==> config.mk <==
export PLATFORM = ihp-sg13g2
export DESIGN_NAME = run_length_monitor
export DESIGN_NICKNAME = d
export VERILOG_FILES = /design/src/rtl/run_length_monitor.sv
export SDC_FILE = /design/constraint.sdc
export NUM_CORES = 1
export LEC_CHECK = 0
export BUFFER_PORTS_ARGS = -buffer_cell sg13g2_buf_4
export CAP_MARGIN = 10
export CORE_MARGIN = 22
export CORE_UTILIZATION = 56
export DETAILED_ROUTE_END_ITERATION = 10
export GPL_TIMING_DRIVEN = 0
export PLACE_DENSITY = 0.81
export SLEW_MARGIN = 5
export SYNTH_ARGS = -nofsm -noshare
export SYNTH_HDL_FRONTEND = slang
export SYNTH_SLANG_ARGS = --single-unit
export TNS_END_PERCENT = 20
==> constraint.sdc <==
create_clock -name clk -period 1.3 [get_ports clk]
set_input_delay 0.13 -clock clk [delete_from_list [all_inputs] [get_ports clk]]
set_output_delay 0.13 -clock clk [all_outputs]
set_load 0.02 [all_outputs]
==> src/rtl/run_length_monitor.sv <==
// Run-length monitor for a 2-bit up counter: extends the count with a wrap
// register and reports each run length through a valid/ready result register.
module run_length_monitor #(
    parameter int LEN_W   = 8,
    parameter int MIN_LEN = 1,
    parameter int CNT_W   = 8
) (
    input  logic             clk,
    input  logic             rst,
    input  logic [1:0]       cond_in,
    input  logic [1:0]       cnt_in,
    output logic             len_valid,
    input  logic             len_ready,
    output logic [LEN_W-1:0] len_data,
    output logic             len_sat,
    output logic [CNT_W-1:0] run_total,
    output logic             ovf,
    output logic             seq_err,
    input  logic             err_clr
);

    localparam int HI_W = LEN_W - 2;

    localparam logic [1:0] ST_IDLE = 2'd0;
    localparam logic [1:0] ST_RUN  = 2'd1;
    localparam logic [1:0] ST_SAT  = 2'd2;

    logic [1:0]       state_q, state_d;
    logic [HI_W-1:0]  hi_q, hi_d;
    logic [1:0]       shadow_q, shadow_d;
    logic             len_valid_q, len_valid_d;
    logic [LEN_W-1:0] len_data_q, len_data_d;
    logic             len_sat_q, len_sat_d;
    logic [CNT_W-1:0] run_total_q, run_total_d;
    logic             ovf_q, ovf_d;
    logic             seq_err_q, seq_err_d;

    logic             active;
    logic             run_end;
    logic             run_sat;
    logic [LEN_W-1:0] run_len;
    logic             qualify;
    logic             accept;
    logic             load;
    logic             drop;

    assign active = (cond_in != 2'd0);

    always_comb begin
        state_d = state_q;
        hi_d    = hi_q;
        run_end = 1'b0;
        run_sat = 1'b0;
        run_len = '0;
        case (state_q)
            ST_IDLE: begin
                if (active) begin
                    state_d = ST_RUN;
                    hi_d    = '0;
                end
            end
            ST_RUN: begin
                if (active) begin
                    // cnt_in==3 on an active edge means the counter wraps now
                    if (cnt_in == 2'd3) begin
                        if (&hi_q) state_d = ST_SAT;
                        else       hi_d    = hi_q + 1'b1;
                    end
                end else begin
                    run_end = 1'b1;
                    run_len = {hi_q, cnt_in};
                    hi_d    = '0;
                    state_d = ST_IDLE;
                end
            end
            ST_SAT: begin
                if (!active) begin
                    run_end = 1'b1;
                    run_sat = 1'b1;
                    run_len = '1;
                    hi_d    = '0;
                    state_d = ST_IDLE;
                end
            end
            default: begin
                state_d = ST_IDLE;
                hi_d    = '0;
            end
        endcase
    end

    always_comb begin
        qualify     = run_end && (run_sat || (run_len >= LEN_W'(MIN_LEN)));
        accept      = len_valid_q && len_ready;
        load        = qualify && (!len_valid_q || len_ready);
        drop        = qualify && !load;
        len_valid_d = load || (len_valid_q && !accept);
        len_data_d  = load ? run_len : len_data_q;
        len_sat_d   = load ? run_sat : len_sat_q;
        run_total_d = run_total_q + CNT_W'(load);
        // set beats clear on the sticky flags
        ovf_d       = drop || (ovf_q && !err_clr);
        seq_err_d   = (cnt_in != shadow_q) || (seq_err_q && !err_clr);
        shadow_d    = active ? shadow_q + 2'd1 : 2'd0;
    end

    always_ff @(posedge clk or negedge rst) begin
        if (!rst) begin
            state_q     <= ST_IDLE;
            hi_q        <= '0;
            shadow_q    <= '0;
            len_valid_q <= 1'b0;
            len_data_q  <= '0;
            len_sat_q   <= 1'b0;
            run_total_q <= '0;
            ovf_q       <= 1'b0;
            seq_err_q   <= 1'b0;
        end else begin
            state_q     <= state_d;
            hi_q        <= hi_d;
            shadow_q    <= shadow_d;
            len_valid_q <= len_valid_d;
            len_data_q  <= len_data_d;
            len_sat_q   <= len_sat_d;
            run_total_q <= run_total_d;
            ovf_q       <= ovf_d;
            seq_err_q   <= seq_err_d;
        end
    end

    assign len_valid = len_valid_q;
    assign len_data  = len_data_q;
    assign len_sat   = len_sat_q;
    assign run_total = run_total_q;
    assign ovf       = ovf_q;
    assign seq_err   = seq_err_q;

endmodule

==> flow_summary.yaml, run 1 <==
detailed_routing:
  ant_nets: 0
  wl_per_cell_um: 25.02
  drt_wl_total_um: 5229
  dr.pass1.iters: 4
  drt-initial-drc-count: 59
  route.vias.total: 1303
  drc_errors: 0
  viasPerCell: 6.234
floorplanning:
  row_count: 18
  die_h_um: 114.8
  ios: 28
  die_area_um2: 13190
  core_um2: 4801
  taps: 0
  initial_core_util_pct: 58.54
  die-width_um: 114.8
final_layout:
  areaGrowthSynthToFinish_pct: 24.73
  final_area_um2: 3505
  drive_gt1_share_pct: 30.14
  nets: 217
  multi_input_area_um2: 1259
  fill_cells: 201
  seqCellArea_um2: 1475
  antenna_cells: 0
sta:
  drv_fanout: 0
  fin_hold_ws_ns: 0.1181
  setup_viol: 0
  relSlewSlack_pct: 89.15
  post-route-period-util_pct: 94.77
  skew_ns: 0.003795
  hold_viol_final: 0
  tightest_slew_ns: 0.2721
  min_period_ns: 1.232
  slew_violations: 0
  fmax_mhz: 811.6
grt:
  grt_usage_pct: 5.850
  grt_max_degree: 9
  grt_pass1_wl_um: 8013
  grt_busiest_layer: "Metal2"
  use_metal3_pct: 8.451
  grt.metal2_usage_pct: 15.94
  antenna_found_initial: 0
  grt-ovfl-total: 0
  first_global_vias: 1301
  use_metal4_pct: 0
worst_setup_path:
  crit_chain: "nor2b_2, buf_2, buf_2, a22oi_1, buf_4, buf_8, buf_4, nor3_1, a21o_1"
  crit_buf_inv: 5
  cp-end-kind: "flip-flop"
  crit_family: "buffers and inverters"
  worstPathRequired_ns: 1.40
  worst_ep_arrival_time_ns: 1.33
  cp_slowest_cell: "dfrbpq_2"
  critPathLaunchType: "flip-flop"
  slowest_delay_ns: 0.20
  critical_path_class: "flip-flop to flip-flop"
  crit_fanout: 8
yosys:
  ys_ff_latch: 30
  yosys_warnings: 1
  seq_area_frac_synth_pct: 52.29
  synth_area_um2: 2811
  synth_top_area_cell: "dfrbpq_1"
  ys_top_cells_by_area: "dfrbpq_1, xnor2_1, a21oi_1"
  syn-num-nets: 167
  postSynthAreaPerCell_um2: 17.68
  synthCells: 159
  synth.most_common_cell: "dfrbpq_1"
  ys_types: 28
  synth_commonest_cells: "dfrbpq_1, a21oi_1, nor2_1, nand2_1, nor3_1"
  ys.flop_type: "dfrbpq_1"
  synth_top_area_share_pct: 52.29
place:
  hpwl_um: 4005
  placed_cell_area_um2: 3275
  gp_congestion: 0.4674
  portBuffers: 27
power_and_ir_drop:
  netSwitchingFraction_pct: 22.34
  power_density_nw_per_um2: 711.1
  p_int_mw: 1.936
  clockPowerShare_pct: 19.0
  p_leak_nw: 107.6
  p_comb_share_pct: 19.1
  power.share.sequential_pct: 61.9
  switching_power_mw: 0.5568
  vdd_drop_max_uv: 4461
clocking:
  tritoncts: "done"
  clkTransAtPathRegs_ns: 0.04
  insertion_delay_ns: 0.22
  clockBufferDepth: 2
  cts-buffers-inserted: 9
  cts_sinks: 30
  clk_root_buffer_cell: "buf_4"
  cts_max_level: 3
outcome:
  outcome: "finished clean"
run:
  max_cap_violations: 0
worst_hold_path:
  min_path_type: "input pin to flip-flop"
-- stage by stage --
step	setup WS, ns	cells	TNS [ns]	power (mW)	util, %
after detailed placement	-0.1308	196	-0.9956	2.027	68.22
after global routing	-0.01856	209	-0.06620	2.603	73.02
after CTS	0.0004077	207	0	2.504	71.28
final	0.06794	209	0	2.493	73.02
after global placement	0.1729	186	0	1.999	66.70
after floorplan	0.2640	159	0	1.786	-
-- kinds of logic after synthesis --
family / count (synthesis) / synth area share [%]
flip-flops: 30 / 52.29
AO/OA/AOI/OAI: 30 / 10.84
XOR/XNOR: 14 / 7.231
AND/OR/NAND/NOR: 70 / 24.66
buffers and inverters: 15 / 4.971
-- tightest hold or removal path, cell delays in order --
cell	delay [ns]
buf_4	0.07
nand2b_1	0.06
o21ai_1	0.04
-- final timing paths --
| kind | startpoint | slack, ns | cells past startpoint | end |
|---|---|---|---|---|
| min in group asynchronous | rst | 0.27 | 2 | run_total[3]$_DFF_PN0_ |
| min reg2reg | run_total[7]$_DFF_PN0_ | 0.29 | 1 | run_total[7]$_DFF_PN0_ |
| min | err_clr | 0.12 | 3 | ovf$_DFF_PN0_ |
| max reg2reg | state_q[1]$_DFFE_PN0P_ | 0.07 | 9 | len_data[5]$_DFFE_PN0P_ |
| max in group asynchronous | rst | 0.48 | 4 | len_data[2]$_DFFE_PN0P_ |
| max | state_q[1]$_DFFE_PN0P_ | 0.07 | 9 | len_data[5]$_DFFE_PN0P_ |
-- layout make-up --
cell class	count	area share, %
Multi-Input combinational cell	114	35.92
Buffer	8	2.899
Inverter	7	1.087
Clock inverter	2	0.3106
Sequential cell	30	42.08
Timing Repair Buffer	39	13.98
Clock buffer	9	3.727
-- power groups by stage --
stage	combinational, mW	sequential (mW)	clock (mW)
after floorplan	0.187	1.60	0
after global placement	0.455	1.54	0
after detailed placement	0.474	1.55	0
after CTS	0.478	1.54	0.484
after global routing	0.515	1.56	0.529
final	0.476	1.54	0.472
-- registers in the layout (all words and copies together), names as in the netlist --
signal,cells
ovf,1
seq_err,1
shadow_q,2
len_data,8
len_sat,1
len_valid,1
run_total,8
hi_q,6
state_q,2
-- cell usage in the layout, fill, tap and decap left out, drive strengths merged --
cell	synthesis	final
dfrbpq	30	30
a22oi	2	2
or2	1	1
or3	1	1
nand3	5	5
nand2b	5	5
inv	7	9
nor2	13	13
and2	1	1
a21oi	13	13
xor2	4	4
a21o	8	8
o21ai	7	7
nor3	13	13
nand4	1	1
nor2b	4	4
buf	8	56
nand2	12	12
and4	1	1
and3	2	2
xnor2	10	10
nor4	11	11
-- repair_timing --
action,in CTS,in global routing
resized for setup,3,11
setup endpoints to repair,11,11
hold buffers,0,0
setup buffers,0,2
cloned,0,0
endpoints found under the hold margin,0,0
-- layer usage --
| metal | part of all wire (%) | up-vias | wire length, um |
|---|---|---|---|
| Metal1 | - | 682 | - |
| Metal2 | 58 | 593 | 3033 |
| Metal3 | 39 | 28 | 2033 |
| Metal4 | 3.1 | 0 | 161 |
| Metal5 | 0 | - | 0 |
No activity file was read; power rests on OpenSTA's default activity.
==> run 2: changes to the inputs <==
REMOVE_ABC_BUFFERS = 1   (was default)
==> run 2 against run 1 <==
Net effect: via count fell by 1.8%; fmax decreased by 0.94%; final area is 2.8% lower; sequential power about the same; critical endpoint is now len_data[0]$_DFFE_PN0P_; clock skew rose by 0.0011 ns; routed wire length rose by 0.31%; clock-buffer cell count unchanged; critical path depth is 1 lower; worst hold slack better by 0.0018 ns; non-clock buffer count is 7 lower; cell count shrank 3.3%.
==> flow_summary.yaml, run 2 (synthesized netlist as in run 1, its figures left out) <==
worst_setup_path:
  worst_ep_arrival_time_ns: 1.35
  critical_path_class: "flip-flop to flip-flop"
  crit_fanout: 8
  r2r_setup_slack_ns: 0.06
  critPathLaunchType: "flip-flop"
  reg2reg_from: "hi_q[4]$_DFFE_PN0P_"
  worstPathRequired_ns: 1.41
  cp-end-kind: "flip-flop"
  rr_worst_depth: 8
  r2r_end: "len_data[0]$_DFFE_PN0P_"
clocking:
  cts-buffers-inserted: 9
  hold_buffers: 0
  tritoncts: "done"
  clkTransAtPathRegs_ns: 0.04
  clk_root_buffer_cell: "buf_4"
  cts_sinks: 30
  clockBufferDepth: 2
  insertion_delay_ns: 0.22
  cts_max_level: 3
detailed_routing:
  wl_per_cell_um: 25.97
  drt_wl_total_um: 5245
  drt-initial-drc-count: 116
  dr.pass1.iters: 4
  ant_nets: 0
  viasPerCell: 6.337
  route.vias.total: 1280
  drc_errors: 0
power_and_ir_drop:
  p_leak_nw: 108.4
  power_density_nw_per_um2: 728.2
  switching_power_mw: 0.5487
  p_total_mw: 2.480
  p_comb_share_pct: 18.9
  p_int_mw: 1.931
  power.share.sequential_pct: 62.1
  clockPowerShare_pct: 19.0
  netSwitchingFraction_pct: 22.12
  vdd_drop_max_uv: 5548
grt:
  antenna_found_initial: 0
  grt-ovfl-total: 0
  grt_usage_pct: 5.964
  grt_pass1_wl_um: 8200
  grt_max_degree: 9
  first_global_vias: 1280
sta:
  relSlewSlack_pct: 87.92
  skew_ns: 0.004891
  rsz0062_at_grt: "no"
  tightest_slew_ns: 0.3028
  drv_fanout: 0
  setup_tns_ns: 0
  slew_violations: 0
  post-route-period-util_pct: 95.67
  fmax_mhz: 804.0
  min_period_ns: 1.244
  setup_viol: 0
  hold_viol_final: 0
final_layout:
  utilization_pct: 70.94
  final_area_um2: 3406
  final_common_cell: "buf_4"
  layout_common_cells: "buf_4, dfrbpq_1, nor2_1, a21oi_1, nor3_1"
  final_cell_count_no_fill: 202
  drive_gt1_share_pct: 28.71
  antenna_cells: 0
  nets: 210
  areaGrowthSynthToFinish_pct: 21.17
floorplanning:
  ios: 28
  initial_core_util_pct: 58.54
  die_h_um: 114.8
  die_area_um2: 13190
  die-width_um: 114.8
  row_count: 18
  core_um2: 4801
  taps: 0
outcome:
  outcome: "finished clean"
place:
  dp_cells: 191
  portBuffers: 27
  gp_congestion: 0.4637
  placed_cell_area_um2: 3195
  hpwl_um: 3930
worst_hold_path:
  hold_end: "ovf$_DFF_PN0_"
  hold_depth: 3
  min_path_type: "input pin to flip-flop"
  hp-start: "err_clr"
run:
  max_cap_violations: 0
run 2: cell count changes in the layout (fill, tap and decap cells not counted), sizes merged:
cell  change
buf       -7
run 2: stage by stage:
stage          hold WS, ns  worst slack (ns)
3_3_place_gp        0.2695           -0.3189
2_1_floorplan       0.2270          -0.08130
5_1_grt             0.1397           0.01498
6_report            0.1199           0.05628
4_1_cts             0.1146          0.004102
3_5_place_dp        0.2783           -0.2072
run 2: power groups by stage:
stage | registers [mW] | logic [mW] | clock network (mW)
after floorplan | 1.60 | 0.177 | 0
final | 1.54 | 0.470 | 0.470
after detailed placement | 1.55 | 0.465 | 0
after CTS | 1.54 | 0.474 | 0.480
after global routing | 1.56 | 0.511 | 0.520
after global placement | 1.54 | 0.445 | 0
run 2: worst max-delay path by stage:
| stage | start | slack, ns | endpoint | cells past startpoint |
|---|---|---|---|---|
| 4_1_cts | hi_q[2]$_DFFE_PN0P_ | 0.004 | len_data[0]$_DFFE_PN0P_ | 8 |
| 2_1_floorplan | hi_q[0]$_DFFE_PN0P_ | -0.08 | run_total[4]$_DFF_PN0_ | 5 |
| 3_3_place_gp | cond_in[0] | -0.32 | len_data[6]$_DFFE_PN0P_ | 6 |
| 6_report | hi_q[4]$_DFFE_PN0P_ | 0.06 | len_data[0]$_DFFE_PN0P_ | 8 |
| 5_1_grt | hi_q[1]$_DFFE_PN0P_ | 0.01 | len_data[0]$_DFFE_PN0P_ | 8 |
| 3_5_place_dp | cond_in[0] | -0.21 | len_data[0]$_DFFE_PN0P_ | 10 |
run 2: layout make-up:
type / count / area [um^2]
Clock buffer: 9 / 130.6
Clock inverter: 2 / 10.89
Inverter: 7 / 38.10
Timing Repair Buffer: 40 / 506.2
Fill cell: 224 / 1395
Sequential cell: 30 / 1477
Multi-Input combinational cell: 114 / 1243
run 2: critical path, stage by stage, from the launching register on:
cell and delay, ns:
dfrbpq_1 0.22, nor4_2 0.18, nand2_2 0.09, a22oi_1 0.12, buf_2 0.13, buf_4 0.12, buf_4 0.11, nor3_1 0.05
a21o_1 0.11
run 2: routing by layer:
layer	wire length [um]	up-vias	global-route usage, %
Metal4	108	0	0
Metal2	2994	595	16.20
Metal3	2142	24	8.648
Metal1	-	661	-
Metal5	0	-	0
run 2: what timing repair did:
action                                  CTS  global route
setup buffers                             0             0
gates resized for setup                   8             9
endpoints found under the hold margin     0             0
endpoints found under the setup margin    7            18
==> run 3: changes to the inputs <==
BUFFER_PORTS_ARGS = -buffer_cell sg13g2_buf_2   (was -buffer_cell sg13g2_buf_4)
==> run 3 against run 2 <==
Net effect: clock-buffer cell count is the same; first-iteration DRC count is 16% higher; routed wire length shrank 4.7%; sequential cell count unchanged; clock skew increased by 0.0025 ns; critical endpoint is now run_total[5]$_DFF_PN0_; fmax up 3.0%.
==> flow_summary.yaml, run 3 (synthesized netlist as in run 1, its figures left out) <==
outcome:
  outcome: "finished clean"
place:
  gp_congestion: 0.4636
  hpwl_um: 3796
  portBuffers: 27
  dp_cells: 191
  preCtsSetupSlack_ns: -0.1074
grt:
  antenna_found_initial: 0
  grt_pass1_wl_um: 7812
  grt_max_degree: 9
  first_global_vias: 1323
  grt_usage_pct: 5.535
  grt-ovfl-total: 0
final_layout:
  layout_common_cells: "buf_2, dfrbpq_1, nor2_1, a21oi_1"
  final_cell_count_no_fill: 204
  final_common_cell: "buf_2"
  drive_gt1_share_pct: 25.00
  nets: 212
  antenna_cells: 0
  fill_cells: 238
  areaGrowthSynthToFinish_pct: 15.04
worst_setup_path:
  cp-end-kind: "flip-flop"
  worst_ep_arrival_time_ns: 1.29
  critical_path_class: "flip-flop to flip-flop"
  worstPathRequired_ns: 1.39
  r2r_end: "run_total[5]$_DFF_PN0_"
  critPathLaunchType: "flip-flop"
  crit_fanout: 8
  reg2reg_from: "state_q[1]$_DFFE_PN0P_"
  r2r_setup_slack_ns: 0.09
  rr_worst_depth: 7
sta:
  rsz0062_at_grt: "no"
  skew_ns: 0.007395
  tightest_slew_ns: 0.2994
  setup_viol: 0
  slew_violations: 0
  finalWorstSetupSlack_ns: 0.09252
  post-route-period-util_pct: 92.88
  hold_viol_final: 0
  fin_hold_ws_ns: 0.1247
  relSlewSlack_pct: 88.06
  drv_fanout: 0
  min_period_ns: 1.207
  fmax_mhz: 828.2
floorplanning:
  die-width_um: 114.8
  ios: 28
  die_area_um2: 13190
  core_um2: 4801
  row_count: 18
  taps: 0
  initial_core_util_pct: 58.54
  die_h_um: 114.8
clocking:
  cts_max_level: 3
  cts_sinks: 30
  tritoncts: "done"
  clockBufferDepth: 2
  insertion_delay_ns: 0.21
  clk_root_buffer_cell: "buf_4"
  clkTransAtPathRegs_ns: 0.04
  cts-buffers-inserted: 9
power_and_ir_drop:
  power.share.sequential_pct: 63.6
  p_leak_nw: 115.0
  netSwitchingFraction_pct: 22.34
  p_total_mw: 2.411
  p_comb_share_pct: 16.9
  power_density_nw_per_um2: 745.8
  switching_power_mw: 0.5387
  p_int_mw: 1.873
  clockPowerShare_pct: 19.5
  vdd_drop_max_uv: 6222
detailed_routing:
  dr.pass1.iters: 4
  drt-initial-drc-count: 134
  viasPerCell: 6.451
  wl_per_cell_um: 24.51
  drt_wl_total_um: 5001
  drc_errors: 0
  route.vias.total: 1316
  ant_nets: 0
worst_hold_path:
  hold_end: "ovf$_DFF_PN0_"
  min_path_type: "input pin to flip-flop"
  hold_depth: 3
  hp-start: "err_clr"
run:
  max_cap_violations: 0
## run 3: cell types whose count changed in the layout (fill, tap and decap cells not counted), moves of 2 or more
cell | previous run | this run
nor4_2 | 8 | 6
buf_2 | 3 | 30
buf_1 | 8 | 11
buf_4 | 38 | 10
nor4_1 | 3 | 5
## run 3: worst max-delay path, stage by stage (launching register included)
cell and delay (ns):
dfrbpq_2 0.24, nor2b_2 0.14, buf_4 0.12, a22oi_1 0.11, buf_1 0.10, buf_1 0.11
nor4_2 0.15, xor2_1 0.13
## run 3: worst max path at each step
| stage | slack (ns) | start | to | cells after the start |
|---|---|---|---|---|
| after floorplan | -0.08 | hi_q[0]$_DFFE_PN0P_ | run_total[4]$_DFF_PN0_ | 5 |
| after global placement | -0.31 | hi_q[0]$_DFFE_PN0P_ | len_data[6]$_DFFE_PN0P_ | 5 |
| after detailed placement | -0.11 | state_q[1]$_DFFE_PN0P_ | len_data[2]$_DFFE_PN0P_ | 7 |
| after CTS | 0.02 | state_q[1]$_DFFE_PN0P_ | len_data[2]$_DFFE_PN0P_ | 7 |
| after global routing | 0.02 | hi_q[4]$_DFFE_PN0P_ | len_data[2]$_DFFE_PN0P_ | 7 |
| final | 0.09 | state_q[1]$_DFFE_PN0P_ | run_total[5]$_DFF_PN0_ | 7 |
## run 3: stage by stage
step | TNS [ns] | utilization [%] | area, um^2
finish | 0 | 67.35 | 3233
global route | 0 | 67.35 | 3233
CTS | 0 | 66.55 | 3195
detailed placement | -0.4268 | 63.49 | 3048
global placement | -4.864 | 61.53 | 2954
floorplan | -1.055 | - | 2709
## run 3: final cells by class
class / count / area (um^2) / area share, %
Clock buffer: 9 / 130.6 / 4.040
Clock inverter: 2 / 10.89 / 0.3367
Inverter: 7 / 38.10 / 1.178
Multi-Input combinational cell: 114 / 1212 / 37.49
Sequential cell: 30 / 1475 / 45.62
Timing Repair Buffer: 42 / 366.5 / 11.34
## run 3: repair_timing
item | 4_1_cts | 5_1_grt
gates cloned | 0 | 0
pin swaps | 0 | 1
setup buffers | 0 | 2
resized for setup | 3 | 6
endpoints found under the setup margin | 15 | 11
hold buffers | 0 | 0
## run 3: layer usage
metal / GRT usage [%] / wire (um) / up-vias
Metal1: - / - / 665
Metal2: 14.51 / 2591 / 602
Metal3: 7.972 / 2119 / 49
Metal4: 0.6029 / 290 / 0
Metal5: 0 / 0 / -
## run 3: power by group through the flow
stage	combinational [mW]	clock, mW	sequential [mW]
floorplan	0.177	0	1.60
global placement	0.390	0	1.54
detailed placement	0.408	0	1.54
CTS	0.411	0.483	1.53
global route	0.445	0.524	1.54
finish	0.406	0.471	1.53
